**config.mk**
```make
export PLATFORM = ihp-sg13g2
export DESIGN_NAME = wide_add_sequencer
export DESIGN_NICKNAME = d
export VERILOG_FILES = /design/src/rtl/wide_add_pkg.sv /design/src/rtl/wide_add_sequencer_adder.sv /design/src/rtl/wide_add_sequencer.sv
export SDC_FILE = /design/constraint.sdc
export NUM_CORES = 1
export LEC_CHECK = 0
export ABC_AREA = 1
export BUFFER_PORTS_ARGS = -buffer_cell sg13g2_buf_2
export CAP_MARGIN = 5
export CORE_AREA = 22 22 214 255
export CTS_CLUSTER_DIAMETER = 40
export CTS_CLUSTER_SIZE = 5
export DETAILED_ROUTE_END_ITERATION = 10
export DIE_AREA = 0 0 236 277
export PLACE_DENSITY_LB_ADDON = 0.08
export SLEW_MARGIN = 20
export SYNTH_ARGS = -nofsm -noshare
export SYNTH_HDL_FRONTEND = slang
export SYNTH_SLANG_ARGS = --single-unit
```
**constraint.sdc**
```tcl
create_clock -name clk -period 1.8 [get_ports clk]
set_input_delay 0.09 -clock clk [delete_from_list [all_inputs] [get_ports clk]]
set_output_delay 0.09 -clock clk [all_outputs]
set_load 0.03 [all_outputs]
```
**src/rtl/wide_add_pkg.sv**
```systemverilog
// Shared definitions for the wide-operand adder sequencer: chunk width, FSM state type
// and the per-chunk carry/sign-carry helper.
package wide_add_pkg;

  localparam int CHUNK = 16;

  typedef enum logic [1:0] {
    IDLE = 2'd0,
    RUN  = 2'd1,
    DONE = 2'd2
  } state_e;

  // Returns {carry out of bit 15, carry into bit 15}, recovered from the MSBs of a chunk add.
  function automatic logic [1:0] chunk_carry(input logic a15, input logic b15, input logic s15);
    logic c15;
    c15 = s15 ^ a15 ^ b15;
    return {(a15 & b15) | ((a15 ^ b15) & c15), c15};
  endfunction

endpackage

```
**src/rtl/wide_add_sequencer_adder.sv**
```systemverilog
// 16-bit Kogge-Stone prefix adder with carry-in; the datapath shared by every chunk.
module wide_add_sequencer_adder
  import wide_add_pkg::*;
(
  input  logic             cin,
  input  logic [CHUNK-1:0] a,
  input  logic [CHUNK-1:0] b,
  output logic [CHUNK-1:0] s,
  output logic             cout
);

  logic [CHUNK-1:0] g_lvl [0:4];
  logic [CHUNK-1:0] p_lvl [0:3];

  // Carry-in folds into bit 0's generate so the prefix tree yields true carries.
  assign p_lvl[0] = a ^ b;
  assign g_lvl[0] = (a & b) | {{(CHUNK-1){1'b0}}, p_lvl[0][0] & cin};

  for (genvar lvl = 0; lvl < 4; lvl++) begin : g_level
    localparam int DIST = 1 << lvl;
    for (genvar i = 0; i < CHUNK; i++) begin : g_bit
      if (i >= DIST) begin : g_merge
        assign g_lvl[lvl+1][i] = g_lvl[lvl][i] | (p_lvl[lvl][i] & g_lvl[lvl][i-DIST]);
      end else begin : g_pass
        assign g_lvl[lvl+1][i] = g_lvl[lvl][i];
      end
      if (lvl < 3) begin : g_prop
        if (i >= DIST) begin : g_pmerge
          assign p_lvl[lvl+1][i] = p_lvl[lvl][i] & p_lvl[lvl][i-DIST];
        end else begin : g_ppass
          assign p_lvl[lvl+1][i] = p_lvl[lvl][i];
        end
      end
    end
  end

  assign s    = p_lvl[0] ^ {g_lvl[4][CHUNK-2:0], cin};
  assign cout = g_lvl[4][CHUNK-1];

endmodule

```
**src/rtl/wide_add_sequencer.sv**
```systemverilog
// Adds (or, with WIDE_ADD_SUB_EN defined, subtracts) WIDTH-bit operands one 16-bit chunk
// per cycle through a single prefix adder, LSB chunk first, with valid/ready on both sides.
module wide_add_sequencer
  import wide_add_pkg::*;
#(
  parameter int WIDTH = 64
) (
  input  logic             clk,
  input  logic             reset_n,
  input  logic             in_valid,
  output logic             in_ready,
  input  logic [WIDTH-1:0] op_a,
  input  logic [WIDTH-1:0] op_b,
  input  logic             sub,
  output logic             out_valid,
  input  logic             out_ready,
  output logic [WIDTH-1:0] sum,
  output logic             cout,
  output logic             ovf
);

  localparam int NCHUNK = WIDTH / CHUNK;
  localparam int IDXW   = (NCHUNK > 1) ? $clog2(NCHUNK) : 1;
  localparam logic [IDXW-1:0] LAST_IDX = IDXW'(NCHUNK - 1);

  state_e           state_q, state_d;
  logic [IDXW-1:0]  idx_q, idx_d;
  logic             carry_q, carry_d;
  logic [WIDTH-1:0] a_q, a_d;
  logic [WIDTH-1:0] b_q, b_d;
  logic [WIDTH-1:0] sum_q, sum_d;
  logic             cout_q, cout_d;
  logic             ovf_q, ovf_d;

  logic             eff_sub_s;
  logic [CHUNK-1:0] chunk_a_s;
  logic [CHUNK-1:0] chunk_b_s;
  logic [CHUNK-1:0] chunk_s_s;
  logic [1:0]       chunk_c_s;
  logic             chunk_cout_unused_s;

`ifdef WIDE_ADD_SUB_EN
  assign eff_sub_s = sub;
`else
  logic sub_unused_s;
  assign sub_unused_s = sub;
  assign eff_sub_s    = 1'b0;
`endif

  assign chunk_a_s = a_q[idx_q*CHUNK +: CHUNK];
  assign chunk_b_s = b_q[idx_q*CHUNK +: CHUNK];

  wide_add_sequencer_adder u_adder (
    .cin  (carry_q),
    .a    (chunk_a_s),
    .b    (chunk_b_s),
    .s    (chunk_s_s),
    .cout (chunk_cout_unused_s)
  );

  // The adder's own carry-out is not trusted; the chunk carry is re-derived from the MSBs.
  assign chunk_c_s = chunk_carry(chunk_a_s[CHUNK-1], chunk_b_s[CHUNK-1], chunk_s_s[CHUNK-1]);

  // Next-state and datapath update for the IDLE/RUN/DONE sequencer.
  always_comb begin
    state_d = state_q;
    idx_d   = idx_q;
    carry_d = carry_q;
    a_d     = a_q;
    b_d     = b_q;
    sum_d   = sum_q;
    cout_d  = cout_q;
    ovf_d   = ovf_q;
    case (state_q)
      IDLE: begin
        if (in_valid) begin
          a_d     = op_a;
          b_d     = eff_sub_s ? ~op_b : op_b;
          carry_d = eff_sub_s;
          idx_d   = IDXW'(0);
          sum_d   = {WIDTH{1'b0}};
          state_d = RUN;
        end else begin
          state_d = IDLE;
        end
      end
      RUN: begin
        sum_d[idx_q*CHUNK +: CHUNK] = chunk_s_s;
        carry_d = chunk_c_s[1];
        if (idx_q == LAST_IDX) begin
          cout_d  = chunk_c_s[1];
          ovf_d   = chunk_c_s[1] ^ chunk_c_s[0];
          state_d = DONE;
        end else begin
          idx_d   = idx_q + IDXW'(1);
          state_d = RUN;
        end
      end
      DONE: begin
        if (out_ready) begin
          state_d = IDLE;
        end else begin
          state_d = DONE;
        end
      end
      default: begin
        state_d = IDLE;
      end
    endcase
  end

  // State and result registers with synchronous active-low reset.
  always_ff @(posedge clk) begin
    if (!reset_n) begin
      state_q <= IDLE;
      idx_q   <= IDXW'(0);
      carry_q <= 1'b0;
      a_q     <= {WIDTH{1'b0}};
      b_q     <= {WIDTH{1'b0}};
      sum_q   <= {WIDTH{1'b0}};
      cout_q  <= 1'b0;
      ovf_q   <= 1'b0;
    end else begin
      state_q <= state_d;
      idx_q   <= idx_d;
      carry_q <= carry_d;
      a_q     <= a_d;
      b_q     <= b_d;
      sum_q   <= sum_d;
      cout_q  <= cout_d;
      ovf_q   <= ovf_d;
    end
  end

  assign in_ready  = (state_q == IDLE);
  assign out_valid = (state_q == DONE);
  assign sum       = sum_q;
  assign cout      = cout_q;
  assign ovf       = ovf_q;

endmodule
```
==> tab_implementation.tex, run 1 <==
\begin{tabular}{lr}
\hline
Metric & Value \\
\hline
\multicolumn{2}{l}{\textbf{Critical path}} \\
Most common cell type on the critical path & sg13g2\_nand2\_2 \\
Critical setup path kind & flop to flop \\
Number of cells on the worst reg-to-reg path & 26 \\
Top Family by Delay on Critical Path & simple AND/OR/NAND/NOR gates \\
CP Data Required Time & approximately 2100 ps \\
Signal arrival time at the worst endpoint & between 2000 and 2500 ps \\
Launching element type of the critical path & flop \\
Slowest stage cell on the critical path & sg13g2\_dfrbpq\_2 \\
Critical path depth in cells & 26 \\
Peak per-stage delay on the critical path & about 220 ps \\
Max Fanout on Critical Path & 5 \\
Total buffers and inverters traversed by the critical path & 2 \\
Crit path capture type & flop \\
\multicolumn{2}{l}{\textbf{Routing}} \\
Highest routed layer & Metal5 \\
DRC Markers & 0 \\
Routed vias & a little under 10000 \\
Amount of wire on Metal4 after detailed routing & about 1.1 mm \\
Via count normalized by instance count & slightly above 5 \\
WL final & between 40 and 50 mm \\
Iteration count of the initial detailed-routing pass & 5 \\
Initial drt markers & 385 \\
Remaining antenna violation count after routing & 0 \\
Wire length on Metal2 & 24.3 mm \\
Wirelength per Cell & approximately 24 microns \\
Metal3 wire len & between 20 and 25 mm \\
\multicolumn{2}{l}{\textbf{Synth}} \\
Dominant synthesized flop cell & sg13g2\_dfrbpq\_1 \\
Leading post-synthesis cells by cell area & sg13g2\_dfrbpq\_1, sg13g2\_a21oi\_1, sg13g2\_o21ai\_1, sg13g2\_nand2\_1, sg13g2\_inv\_1 \\
Top cells by count, synth & sg13g2\_a21oi\_1, sg13g2\_dfrbpq\_1, sg13g2\_nand2\_1, sg13g2\_o21ai\_1, sg13g2\_inv\_1 \\
Number of instances in the synthesized netlist & around 1100 \\
Xor and xnor area share after synthesis & 0.00918 \\
Multiplexer fraction of the synthesized cell area & 0 \\
Simple-Gate Fraction of Synth Area & 0.129 \\
Biggest area consumer among synthesized cells & sg13g2\_dfrbpq\_1 \\
Synth Cell Area & between 15000 and 20000 sq um \\
Most repeated cell in the gate-level netlist after synthesis & sg13g2\_a21oi\_1 \\
Average footprint of a synthesized cell & 15.5 sq um \\
Fraction of the mapped netlist area in compound gates & 0.221 \\
Main combinational cell family by area after synthesis & compound AO/OA/AOI/OAI gates \\
Portion of the post-synthesis area used by sequential elements & 0.560 \\
Synth unique cells & 24 \\
Number of warnings issued by yosys & 1 \\
FF+latch count, synth & a little under 200 \\
Share of Yosys cell area claimed by the top area cell type & 0.560 \\
\multicolumn{2}{l}{\textbf{Finish}} \\
Number of nets in the final layout & around 2000 \\
Layout-stage area growth over the synthesis result & 52.0\% \\
Finished Core Util & 0.599 \\
Proportion of layout cells with a drive suffix above 1 & 0.217 \\
Post-route standard cell area excluding fillers & 26500 sq um \\
Antenna Diode Count & 0 \\
\multicolumn{2}{l}{\textbf{Global routing}} \\
Antenna violations before repair & 0 \\
Global router's overall resource usage & 0.0921 \\
First-pass GRT wire length & 68.7 mm \\
Total grt overflow & 0 \\
Vias in the first global route & between 10000 and 15000 \\
Largest net degree at the start of global routing & 17 \\
\multicolumn{2}{l}{\textbf{STA}} \\
Final critical path time including I/O delays and setup & 2200 ps \\
Number of endpoints failing setup at the final stage & 36 \\
Post-route fraction of the period consumed by the critical path & 1.22 \\
Setup repair after global routing missed its margin & yes \\
Final Hold Vio Count & 0 \\
Worst Tran Pin Value & 346 ps \\
Number of max-slew violations in the final report & 0 \\
Setup TNS & -9610 ps \\
Worst max-slew margin expressed relative to the limit & 0.862 \\
Final Skew & about 24 ps \\
Final worst slack & -397 ps \\
Maximum clock frequency & 455 MHz \\
Max-fanout violation count & 1 \\
\multicolumn{2}{l}{\textbf{Place}} \\
Worst slack after detailed placement & -450 ps \\
Detail Placement HPWL & about 35 mm \\
Count of port buffers added during placement & roughly 200 \\
Placer's final routability congestion estimate & $\sim$0.54 \\
Post-Place Cell Area & 21900 sq um \\
\multicolumn{2}{l}{\textbf{Floorplanning}} \\
Initial cell density of the core & 0.394 \\
Overall die area & about 65000 sq um \\
Floorplan row count & approximately 60 \\
Die height & about 280 microns \\
Standard cell core area & 44200 sq um \\
Width of the die & approximately 240 microns \\
Tap Count & 0 \\
I/O pin count & about 200 \\
\multicolumn{2}{l}{\textbf{Min path}} \\
Worst min path class & primary input to flop \\
Hold Crit Depth & 3 \\
\multicolumn{2}{l}{\textbf{Outcome}} \\
Status & complete, but fails checks \\
Violated checks & max-fanout violations, negative setup slack \\
\multicolumn{2}{l}{\textbf{Power}} \\
Power per cell area & around 450 nW/um\^{}2 \\
Total leakage power & 1280 nW \\
Largest vdd supply drop & around 10 mV \\
\multicolumn{2}{l}{\textbf{Clocking}} \\
TritonCTS sink count & 199 \\
Clock edge transition at the registers on the reported setup and hold paths & around 30 ps \\
\# H-tree levels & 5 \\
Clock Latency Late Sink & between 300 and 400 ps \\
Clock tree from TritonCTS & built \\
Clock Tree Buf Depth & 3 \\
CTS Buf Count & 49 \\
Library cell used as clock root buffer & sg13g2\_buf\_8 \\
\multicolumn{2}{l}{\textbf{Job}} \\
Max-Cap Viols & 0 \\
\hline
\end{tabular}
[path summary, 6_finish.rpt]
kind / startpoint / endpoint / slack [ps]
setup / recovery: idx_q[1]$_SDFFE_PN0P_ / sum[14]$_SDFFE_PN0P_ / -400
hold / removal: reset_n / sum[20]$_SDFFE_PN0P_ / 40
setup reg to reg: idx_q[1]$_SDFFE_PN0P_ / sum[14]$_SDFFE_PN0P_ / -400
hold reg to reg: a_q[63]$_SDFFE_PN0P_ / a_q[63]$_SDFFE_PN0P_ / 290
[layout make-up]
cell class | instances | area (sq um)
fill | 2426 | 17700
sequential | 199 | 9750
multi-input combinational | 705 | 6570
timing repair buffer | 601 | 6330
clock buffer | 49 | 1500
tie | 199 | 1440
inverter | 145 | 815
clock inverter | 7 | 38.1
[where the power goes]
| part | total (mW) | internal [mW] | switching [mW] |
|---|---|---|---|
| combinational | 1.60 | 0.729 | 0.869 |
| clock | 4.01 | 2.65 | 1.36 |
| sequential | 6.41 | 6.31 | 0.0942 |
[kinds of logic after synthesis]
| kind of cell | Yosys count |
|---|---|
| AO/OA/AOI/OAI | 411 |
| other | 1 |
| AND/OR/NAND/NOR | 283 |
| buffers and inverters | 220 |
| XOR/XNOR | 11 |
| flip-flops | 199 |
[worst register-to-register path, stage delays in order (launching register included)]
cell and delay (ps):
sg13g2_dfrbpq_2 220, sg13g2_buf_2 90, sg13g2_nand2_2 80, sg13g2_nor2_1 110, sg13g2_a21oi_2 50, sg13g2_inv_1 40, sg13g2_nor2_1 40, sg13g2_nand2_2 40
sg13g2_nand2_2 60, sg13g2_o21ai_1 130, sg13g2_nand2_2 70, sg13g2_nand2_2 50, sg13g2_nand2_2 50, sg13g2_nand2_2 40, sg13g2_nand2_2 50, sg13g2_nand3_1 60
sg13g2_nand3_1 120, sg13g2_nand2_2 50, sg13g2_nand3_1 110, sg13g2_nand2_2 60, sg13g2_nand3_1 100, sg13g2_nand2_2 50, sg13g2_nand3_1 100, sg13g2_nand2_2 60
sg13g2_nand3_1 140, sg13g2_nand3_1 80, sg13g2_a21oi_2 60
[state kept, by name (all words and copies together) (netlist names)]
register / flops
a_q: 64
b_q: 64
sum: 64
idx_q: 2
state_q: 2
carry_q: 1
cout: 1
ovf: 1
[cells in the final DEF (no fill, tap or decap)]
cell type               n
sg13g2_dfrbpq_1       197
sg13g2_buf_8           54
sg13g2_a21oi_2         26
sg13g2_inv_2            2
sg13g2_nand2_1        121
sg13g2_buf_16          16
sg13g2_a21oi_1        193
sg13g2_o21ai_1        146
sg13g2_nand2_2         66
sg13g2_nor2b_1          8
sg13g2_xor2_1           8
sg13g2_buf_4            6
sg13g2_xnor2_1          3
sg13g2_buf_1          223
sg13g2_tiehi          199
sg13g2_nor2b_2          7
sg13g2_inv_4            4
sg13g2_nand3_1         25
sg13g2_nor2_2           9
sg13g2_dfrbpq_2         2
sg13g2_nand3b_1         1
sg13g2_nand2b_1         5
sg13g2_nor2_1          29
sg13g2_dlygate4sd3_1  130
sg13g2_and2_1          12
sg13g2_buf_2          221
sg13g2_a22oi_1         46
sg13g2_inv_1          146
[through the flow]
stage / std cells / total power, mW / hold WS, ps
detailed placement: 1678 / 7.77 / 279
CTS: 1900 / 12.0 / 27.9
floorplan: 1323 / 7.11 / 226
global placement: 1678 / 7.75 / 277
finish: 1905 / 12.0 / 35.1
global route: 1905 / 12.5 / 12.1
[what timing repair did]
item / 4_1_cts / 5_1_grt
gates cloned: 0 / 0
pin swaps: 15 / 35
setup buffers: 37 / 15
setup endpoints to repair: 43 / 53
resized for setup: 35 / 73
hold buffers: 130 / 0
hold endpoints to repair: 130 / 0
[layer usage]
layer | track usage | vias to the layer above
Metal1 | - | 5231
Metal2 | 0.229 | 4363
Metal3 | 0.147 | 160
Metal4 | 0 | 6
Metal5 | 0 | -
(Power assumes the default switching activity.)
==> run 2: changes to the inputs <==
CORE_AREA = 22 22 194 231   (was 22 22 214 255)
DIE_AREA = 0 0 216 253   (was 0 0 236 277)
GPL_ROUTABILITY_DRIVEN = 0   (was unset)
==> run 2 against run 1 <==
Effect of this change: the flow still finishes with violations (max-fanout violations, negative setup slack); routed wire length decreased by 0.25%; sequential power hardly changed; total power fell by 0.45%; clock power about the same; die area fell by 16%; worst setup slack better by 9.2 ps; register-to-register slack is essentially flat; combinational power shrank 3%; worst hold slack better by 71 ps; utilization up 13 points.
==> tab_implementation.tex, run 2 (synthesis gave the netlist of run 1 again) <==
\begin{tabular}{lr}
\hline
Metric & Value \\
\hline
\multicolumn{2}{l}{\textbf{Critical path}} \\
Slowest stage cell on the critical path & sg13g2\_dfrbpq\_2 \\
CP Data Required Time & 2040 ps (-30 ps) \\
Crit path capture type & flop \\
Top Family by Delay on Critical Path & simple AND/OR/NAND/NOR gates \\
Launching element type of the critical path & flop \\
Max Fanout on Critical Path & 6 (+1) \\
Peak per-stage delay on the critical path & 210 ps (about the same) \\
Most common cell type on the critical path & sg13g2\_nand2\_2 \\
Total buffers and inverters traversed by the critical path & 6 (+4) \\
Signal arrival time at the worst endpoint & 2430 ps (-40 ps) \\
Critical setup path kind & flop to flop \\
\multicolumn{2}{l}{\textbf{Clocking}} \\
Clock Tree Buf Depth & 3 (unchanged) \\
TritonCTS sink count & 199 (unchanged) \\
Clock tree from TritonCTS & built \\
CTS Buf Count & 49 (unchanged) \\
\# H-tree levels & 5 (unchanged) \\
Clock Latency Late Sink & 380 ps (about the same) \\
Clock edge transition at the registers on the reported setup and hold paths & 30 ps (about the same) \\
Library cell used as clock root buffer & sg13g2\_buf\_8 \\
\multicolumn{2}{l}{\textbf{Floorplanning}} \\
Tap Count & 0 (unchanged) \\
I/O pin count & 201 (unchanged) \\
Overall die area & 54600 sq um (-16\%) \\
Die height & 253 microns (-8.7\%) \\
Initial cell density of the core & 0.487 (+0.0930) \\
Width of the die & 216 microns (-8.5\%) \\
Standard cell core area & 35700 sq um (-19\%) \\
Floorplan row count & 55 (-9.8\%) \\
\multicolumn{2}{l}{\textbf{STA}} \\
Worst Tran Pin Value & 315 ps (-31.1 ps) \\
Final worst slack & -388 ps (+9.21 ps) \\
Setup repair after global routing missed its margin & yes \\
Maximum clock frequency & 457 MHz (+0.42\%) \\
Number of endpoints failing setup at the final stage & 43 (+19\%) \\
Final Hold Vio Count & 0 (unchanged) \\
Post-route fraction of the period consumed by the critical path & 1.22 (-0.00511) \\
Setup TNS & -10960 ps (-1350 ps) \\
Max-fanout violation count & 1 (unchanged) \\
Final Skew & 8.60 ps (-15.0 ps) \\
Final critical path time including I/O delays and setup & 2190 ps (-9.21 ps) \\
Number of max-slew violations in the final report & 0 (unchanged) \\
Worst max-slew margin expressed relative to the limit & 0.874 (+0.0124) \\
\multicolumn{2}{l}{\textbf{Finish}} \\
Cell Count, Final, Fillers Out & 1886 (-1.0\%) \\
Proportion of layout cells with a drive suffix above 1 & 0.203 (-0.0137) \\
Layout-stage area growth over the synthesis result & 49.9\% \\
Number of fill cells in the layout & 1641 (-32\%) \\
Antenna Diode Count & 0 (unchanged) \\
Number of nets in the final layout & 2014 (-0.93\%) \\
Multi-input combinational cell area & 6520 sq um (-0.75\%) \\
Most frequent cells in the layout & sg13g2\_buf\_2, sg13g2\_buf\_1, sg13g2\_tiehi, sg13g2\_dfrbpq\_1, sg13g2\_a21oi\_1 \\
Footprint of the flip-flops and latches & 9750 sq um (unchanged) \\
\multicolumn{2}{l}{\textbf{Power}} \\
Largest vdd supply drop & 13.6 mV (+37\%) \\
Total leakage power & 795 nW (-38\%) \\
Power per cell area & 459 nW/um\^{}2 (+0.99\%) \\
\multicolumn{2}{l}{\textbf{Routing}} \\
Initial drt markers & 565 (+47\%) \\
Remaining antenna violation count after routing & 0 (unchanged) \\
Routed vias & 9904 (+1.5\%) \\
Wirelength per Cell & 24.2 microns (+0.76\%) \\
Iteration count of the initial detailed-routing pass & 5 (unchanged) \\
DRC Markers & 0 (unchanged) \\
WL final & 45.6 mm (-0.25\%) \\
Via count normalized by instance count & 5.25 (+2.5\%) \\
\multicolumn{2}{l}{\textbf{Place}} \\
Count of port buffers added during placement & 199 (unchanged) \\
Detail Placement HPWL & 34.0 mm (-4.1\%) \\
Post-placement cell count & 1668 (-0.60\%) \\
\multicolumn{2}{l}{\textbf{Min path}} \\
Worst min path class & primary input to flop \\
\multicolumn{2}{l}{\textbf{Global routing}} \\
Antenna violations before repair & 0 (unchanged) \\
Global router's overall resource usage & 0.110 (+0.0183) \\
Total grt overflow & 0 (unchanged) \\
Vias in the first global route & 10000 (-0.95\%) \\
Largest net degree at the start of global routing & 17 (unchanged) \\
First-pass GRT wire length & 69.1 mm (+0.58\%) \\
\multicolumn{2}{l}{\textbf{Outcome}} \\
Violated checks & max-fanout violations, negative setup slack \\
Status & complete, but fails checks \\
\multicolumn{2}{l}{\textbf{Job}} \\
Max-Cap Viols & 0 (unchanged) \\
\hline
\end{tabular}
-- run 2: layout make-up --
type / count / share of cell area
repair buffers: 582 / 0.231
inverters: 145 / 0.0308
multi-input cells: 705 / 0.250
flip-flops and latches: 199 / 0.374
clock inverters: 7 / 0.00146
clock buffers: 49 / 0.0577
tie cells: 199 / 0.0554
-- run 2: through the flow --
stage | area, sq um | power (mW) | hold slack (ps) | setup slack, ps | util
2_1_floorplan | 18900 | 7.11 | 226 | -197 | -
3_3_place_gp | 21800 | 7.65 | 276 | -353 | 0.611
3_5_place_dp | 21800 | 7.67 | 281 | -417 | 0.611
4_1_cts | 25800 | 11.9 | 76.3 | -363 | 0.723
5_1_grt | 26100 | 12.4 | 84.4 | -616 | 0.730
6_report | 26100 | 12.0 | 106 | -388 | 0.730
-- run 2: power breakdown --
| group | internal (mW) | switching, mW | total (mW) |
|---|---|---|---|
| combinational | 0.697 | 0.862 | 1.56 |
| clock | 2.65 | 1.34 | 3.99 |
| sequential | 6.32 | 0.0973 | 6.41 |
-- run 2: path summary, 6_finish.rpt --
path	startpoint	endpoint	slack [ps]	depth (start not counted)
setup reg to reg	idx_q[0]$_SDFFE_PN0P_	sum[13]$_SDFFE_PN0P_	-390	31
hold reg to reg	b_q[3]$_SDFFE_PN0P_	b_q[3]$_SDFFE_PN0P_	290	2
setup / recovery	idx_q[0]$_SDFFE_PN0P_	sum[13]$_SDFFE_PN0P_	-390	31
hold / removal	reset_n	a_q[28]$_SDFFE_PN0P_	110	4
-- run 2: per-layer routing --
| layer | global-route usage | vias up | wire length, microns |
|---|---|---|---|
| Metal3 | 0.174 | 234 | 20300 |
| Metal1 | - | 5197 | - |
| Metal5 | 0 | - | 0 |
| Metal4 | 0.00234 | 0 | 1650 |
| Metal2 | 0.277 | 4473 | 23600 |
-- run 2: timing repair --
action	4_1_cts	5_1_grt
gates cloned	0	0
endpoints found under the setup margin	39	55
resized for setup	36	33
setup buffers	27	11
endpoints found under the hold margin	130	0
hold buffers	130	0
pin swaps	21	17
-- run 2: worst register-to-register path, delay by kind of cell, from the launching register on --
kind                   cells  stage delay [ps]
AO/OA/AOI/OAI              2              200
buffers and inverters      6              430
flip-flops                 1              210
AND/OR/NAND/NOR           23             1240
==> run 3: changes to the inputs <==
BUFFER_PORTS_ARGS = -buffer_cell sg13g2_buf_4   (was -buffer_cell sg13g2_buf_2)
CORE_AREA = 24 24 196 233   (was 22 22 194 231)
DIE_AREA = 0 0 220 257   (was 0 0 216 253)
REMOVE_ABC_BUFFERS = 1   (was unset)
==> run 3 against run 2 <==
Effect of this change: the run still ends with max-fanout violations, negative setup slack unresolved; clock skew is 0.96 ps lower; global-route usage is 0.30 points lower; critical endpoint is now sum[19]$_SDFFE_PN0P_; routed wire length grew 0.36%; count of clock-buffer cells in the layout unchanged; total power up 0.54%; fmax shrank 11%; first-iteration DRC count unchanged; cell count rose by 0.16%; die area grew 3.5%.
==> tab_implementation.tex, run 3 (synthesis gave the netlist of run 1 again) <==
\begin{tabular}{lr}
\hline
Metric & Value \\
\hline
\multicolumn{2}{l}{\textbf{Outcome}} \\
Status & complete, but fails checks \\
Violated checks & max-fanout violations, negative setup slack \\
\multicolumn{2}{l}{\textbf{Power}} \\
Part of the power in combinational logic & 0.134 (+0.004) \\
Overall Power & 12.0 mW (+0.54\%) \\
Power share of the clock group & 0.333 (about the same) \\
Total leakage power & 727 nW (-8.5\%) \\
Largest vdd supply drop & 12.6 mV (-7.5\%) \\
Power Internal & 9.72 mW (+0.59\%) \\
Relative contribution of sequential cells to total power & 0.533 (-0.003) \\
Reported net switching power & 2.31 mW (+0.35\%) \\
Power per cell area & 439 nW/um\^{}2 (-4.3\%) \\
Switching power as a share of total power & 0.192 (-0.000366) \\
\multicolumn{2}{l}{\textbf{STA}} \\
Post-route fraction of the period consumed by the critical path & 1.36 (+0.146) \\
Worst max-slew margin expressed relative to the limit & 0.866 (-0.00809) \\
Number of endpoints failing setup at the final stage & 51 (+19\%) \\
Worst hold slack & 51.8 ps (-53.8 ps) \\
Final Hold Vio Count & 0 (unchanged) \\
Final worst slack & -652 ps (-264 ps) \\
Final critical path time including I/O delays and setup & 2450 ps (+264 ps) \\
Final Skew & 7.64 ps (-0.960 ps) \\
Setup repair after global routing missed its margin & yes \\
Maximum clock frequency & 408 MHz (-11\%) \\
Max-fanout violation count & 1 (unchanged) \\
Number of max-slew violations in the final report & 0 (unchanged) \\
Worst Tran Pin Value & 335 ps (+20.3 ps) \\
\multicolumn{2}{l}{\textbf{Routing}} \\
DRC Markers & 0 (unchanged) \\
Amount of wire on Metal4 after detailed routing & 2.00 mm (+21\%) \\
Initial drt markers & 565 (unchanged) \\
Via count normalized by instance count & 5.26 (+0.19\%) \\
Metal3 wire len & 18.9 mm (-6.8\%) \\
Wire length on Metal2 & 24.8 mm (+5.0\%) \\
Routed vias & 9939 (+0.35\%) \\
WL final & 45.8 mm (+0.36\%) \\
Highest routed layer & Metal5 \\
Wirelength per Cell & 24.2 microns (+0.20\%) \\
Remaining antenna violation count after routing & 0 (unchanged) \\
Iteration count of the initial detailed-routing pass & 5 (unchanged) \\
\multicolumn{2}{l}{\textbf{Critical path}} \\
Launching element type of the critical path & flop \\
Critical R2R Capture & sum[19]\$\_SDFFE\_PN0P\_ \\
Most common cell type on the critical path & sg13g2\_buf\_1 \\
Setup slack of the worst register-to-register path & -650 ps (-260 ps) \\
Top Family by Delay on Critical Path & buffers and inverters \\
Critical setup path kind & flop to flop \\
Number of cells on the worst reg-to-reg path & 26 (-16\%) \\
Origin of the critical flop-to-flop path & idx\_q[0]\$\_SDFFE\_PN0P\_ \\
Crit path capture type & flop \\
Signal arrival time at the worst endpoint & 2700 ps (+270 ps) \\
Total buffers and inverters traversed by the critical path & 14 (+8) \\
CP Data Required Time & 2040 ps (about the same) \\
Slowest stage cell on the critical path & sg13g2\_xor2\_1 \\
Max Fanout on Critical Path & 5 (-1) \\
Peak per-stage delay on the critical path & 240 ps (+30 ps) \\
\multicolumn{2}{l}{\textbf{Clocking}} \\
\# H-tree levels & 5 (unchanged) \\
TritonCTS sink count & 199 (unchanged) \\
Clock edge transition at the registers on the reported setup and hold paths & 30 ps (about the same) \\
Clock Latency Late Sink & 370 ps (about the same) \\
Library cell used as clock root buffer & sg13g2\_buf\_8 \\
CTS Buf Count & 49 (unchanged) \\
Clock Tree Buf Depth & 3 (unchanged) \\
Clock tree from TritonCTS & built \\
\multicolumn{2}{l}{\textbf{Min path}} \\
Endpoint with the worst hold slack & carry\_q\$\_SDFFE\_PN0P\_ \\
Worst min path class & primary input to flop \\
Worst hold start & in\_valid \\
Hold Crit Depth & 4 (unchanged) \\
\multicolumn{2}{l}{\textbf{Finish}} \\
Number of nets in the final layout & 2017 (+0.15\%) \\
Commonest non-fill, non-tap cell in the layout & sg13g2\_buf\_1 \\
Layout-stage area growth over the synthesis result & 57.4\% \\
Proportion of layout cells with a drive suffix above 1 & 0.218 (+0.0145) \\
Most frequent cells in the layout & sg13g2\_buf\_1, sg13g2\_buf\_4, sg13g2\_tiehi, sg13g2\_dfrbpq\_1, sg13g2\_a21oi\_1 \\
Antenna Diode Count & 0 (unchanged) \\
Cell Count, Final, Fillers Out & 1889 (+0.16\%) \\
Post-route standard cell area excluding fillers & 27400 sq um (+5.0\%) \\
\multicolumn{2}{l}{\textbf{Job}} \\
Max-Cap Viols & 0 (unchanged) \\
\multicolumn{2}{l}{\textbf{Floorplanning}} \\
Die height & 257 microns (+1.6\%) \\
Floorplan row count & 54 (-1.8\%) \\
Tap Count & 0 (unchanged) \\
Overall die area & 56500 sq um (+3.5\%) \\
Width of the die & 220 microns (+1.9\%) \\
Initial cell density of the core & 0.496 (+0.00902) \\
I/O pin count & 201 (unchanged) \\
Standard cell core area & 35100 sq um (-1.8\%) \\
\multicolumn{2}{l}{\textbf{Global routing}} \\
First-pass GRT wire length & 70.0 mm (+1.3\%) \\
Antenna violations before repair & 0 (unchanged) \\
Vias in the first global route & 10100 (+0.93\%) \\
Largest net degree at the start of global routing & 17 (unchanged) \\
Global router's overall resource usage & 0.107 (-0.00302) \\
Total grt overflow & 0 (unchanged) \\
\multicolumn{2}{l}{\textbf{Place}} \\
Worst slack after detailed placement & -515 ps (-98.7 ps) \\
Detail Placement HPWL & 33.6 mm (-1.1\%) \\
Post-Place Cell Area & 23000 sq um (+5.2\%) \\
Count of port buffers added during placement & 199 (unchanged) \\
Post-placement cell count & 1664 (-0.24\%) \\
\hline
\end{tabular}
==> run 3: cell types whose count changed in the layout (fill, tap and decap cells not counted), moves of 12 or more <==
cell	previous run	this run
sg13g2_buf_2	219	15
sg13g2_buf_4	2	206
sg13g2_a21oi_1	194	181
sg13g2_a21oi_2	25	38
sg13g2_nand2_1	130	118
sg13g2_nand2_2	57	69
==> run 3: power groups by stage <==
stage	Clock, mW	Sequential (mW)	Combinational [mW]
after global placement	0	6.46	1.26
final	4.00	6.42	1.61
after global routing	4.23	6.43	1.78
after detailed placement	0	6.46	1.28
after CTS	4.03	6.42	1.54
after floorplan	0	6.46	0.620
==> run 3: layout make-up <==
| cell class | instances | area, sq um |
|---|---|---|
| flip-flops and latches | 199 | 9750 |
| fillers | 1412 | 7690 |
| repair buffers | 585 | 7200 |
| multi-input cells | 705 | 6640 |
| clock buffers | 49 | 1500 |
| tie cells | 199 | 1440 |
| inverters | 145 | 811 |
| clock inverters | 7 | 38.1 |
==> run 3: routing by layer <==
layer   global-route usage  vias to the layer above
Metal1                   -                     5205
Metal2               0.280                     4461
Metal3               0.158                      268
Metal4             0.00578                        5
Metal5                   0                        -
==> run 3: worst max-delay path by stage <==
stage                                from                   end  cells after the start
floorplan           state_q[1]$_SDFF_PN0_  sum[14]$_SDFFE_PN0P_                      6
global placement    idx_q[1]$_SDFFE_PN0P_  sum[62]$_SDFFE_PN0P_                     26
detailed placement  idx_q[1]$_SDFFE_PN0P_  sum[14]$_SDFFE_PN0P_                     26
CTS                 idx_q[0]$_SDFFE_PN0P_  sum[14]$_SDFFE_PN0P_                     25
global route        idx_q[0]$_SDFFE_PN0P_   sum[3]$_SDFFE_PN0P_                     26
finish              idx_q[0]$_SDFFE_PN0P_  sum[19]$_SDFFE_PN0P_                     26
==> run 3: repair_timing <==
item | CTS | global route
endpoints found under the setup margin | 49 | 50
setup buffers | 30 | 22
endpoints found under the hold margin | 129 | 0
pin swaps | 28 | 26
resized for setup | 64 | 42
hold buffers | 131 | 0
==> run 3: stage by stage <==
step,setup TNS [ps],utilization
6_report,-20160,0.781
3_3_place_gp,-11540,0.654
3_5_place_dp,-14770,0.654
2_1_floorplan,-575780,-
4_1_cts,-11750,0.773
5_1_grt,-28320,0.781
==> run 3: worst reg2reg max path, stage by stage (launching register included) <==
cell	delay, ps
sg13g2_dfrbpq_2	230
sg13g2_nor2_2	50
sg13g2_buf_8	80
sg13g2_nand2_2	30
sg13g2_o21ai_1	80
sg13g2_nand2b_1	120
sg13g2_nand2_2	50
sg13g2_nand2_2	50
sg13g2_o21ai_1	90
sg13g2_buf_2	120
sg13g2_nand2_2	50
sg13g2_nand2_2	50
sg13g2_buf_1	80
sg13g2_buf_1	70
sg13g2_buf_1	70
sg13g2_buf_1	70
sg13g2_buf_1	70
sg13g2_buf_1	60
sg13g2_buf_1	80
sg13g2_buf_1	70
sg13g2_buf_1	70
sg13g2_buf_1	60
sg13g2_buf_1	70
sg13g2_buf_1	90
sg13g2_xor2_1	240
sg13g2_nand2_1	120
sg13g2_a21oi_2	80
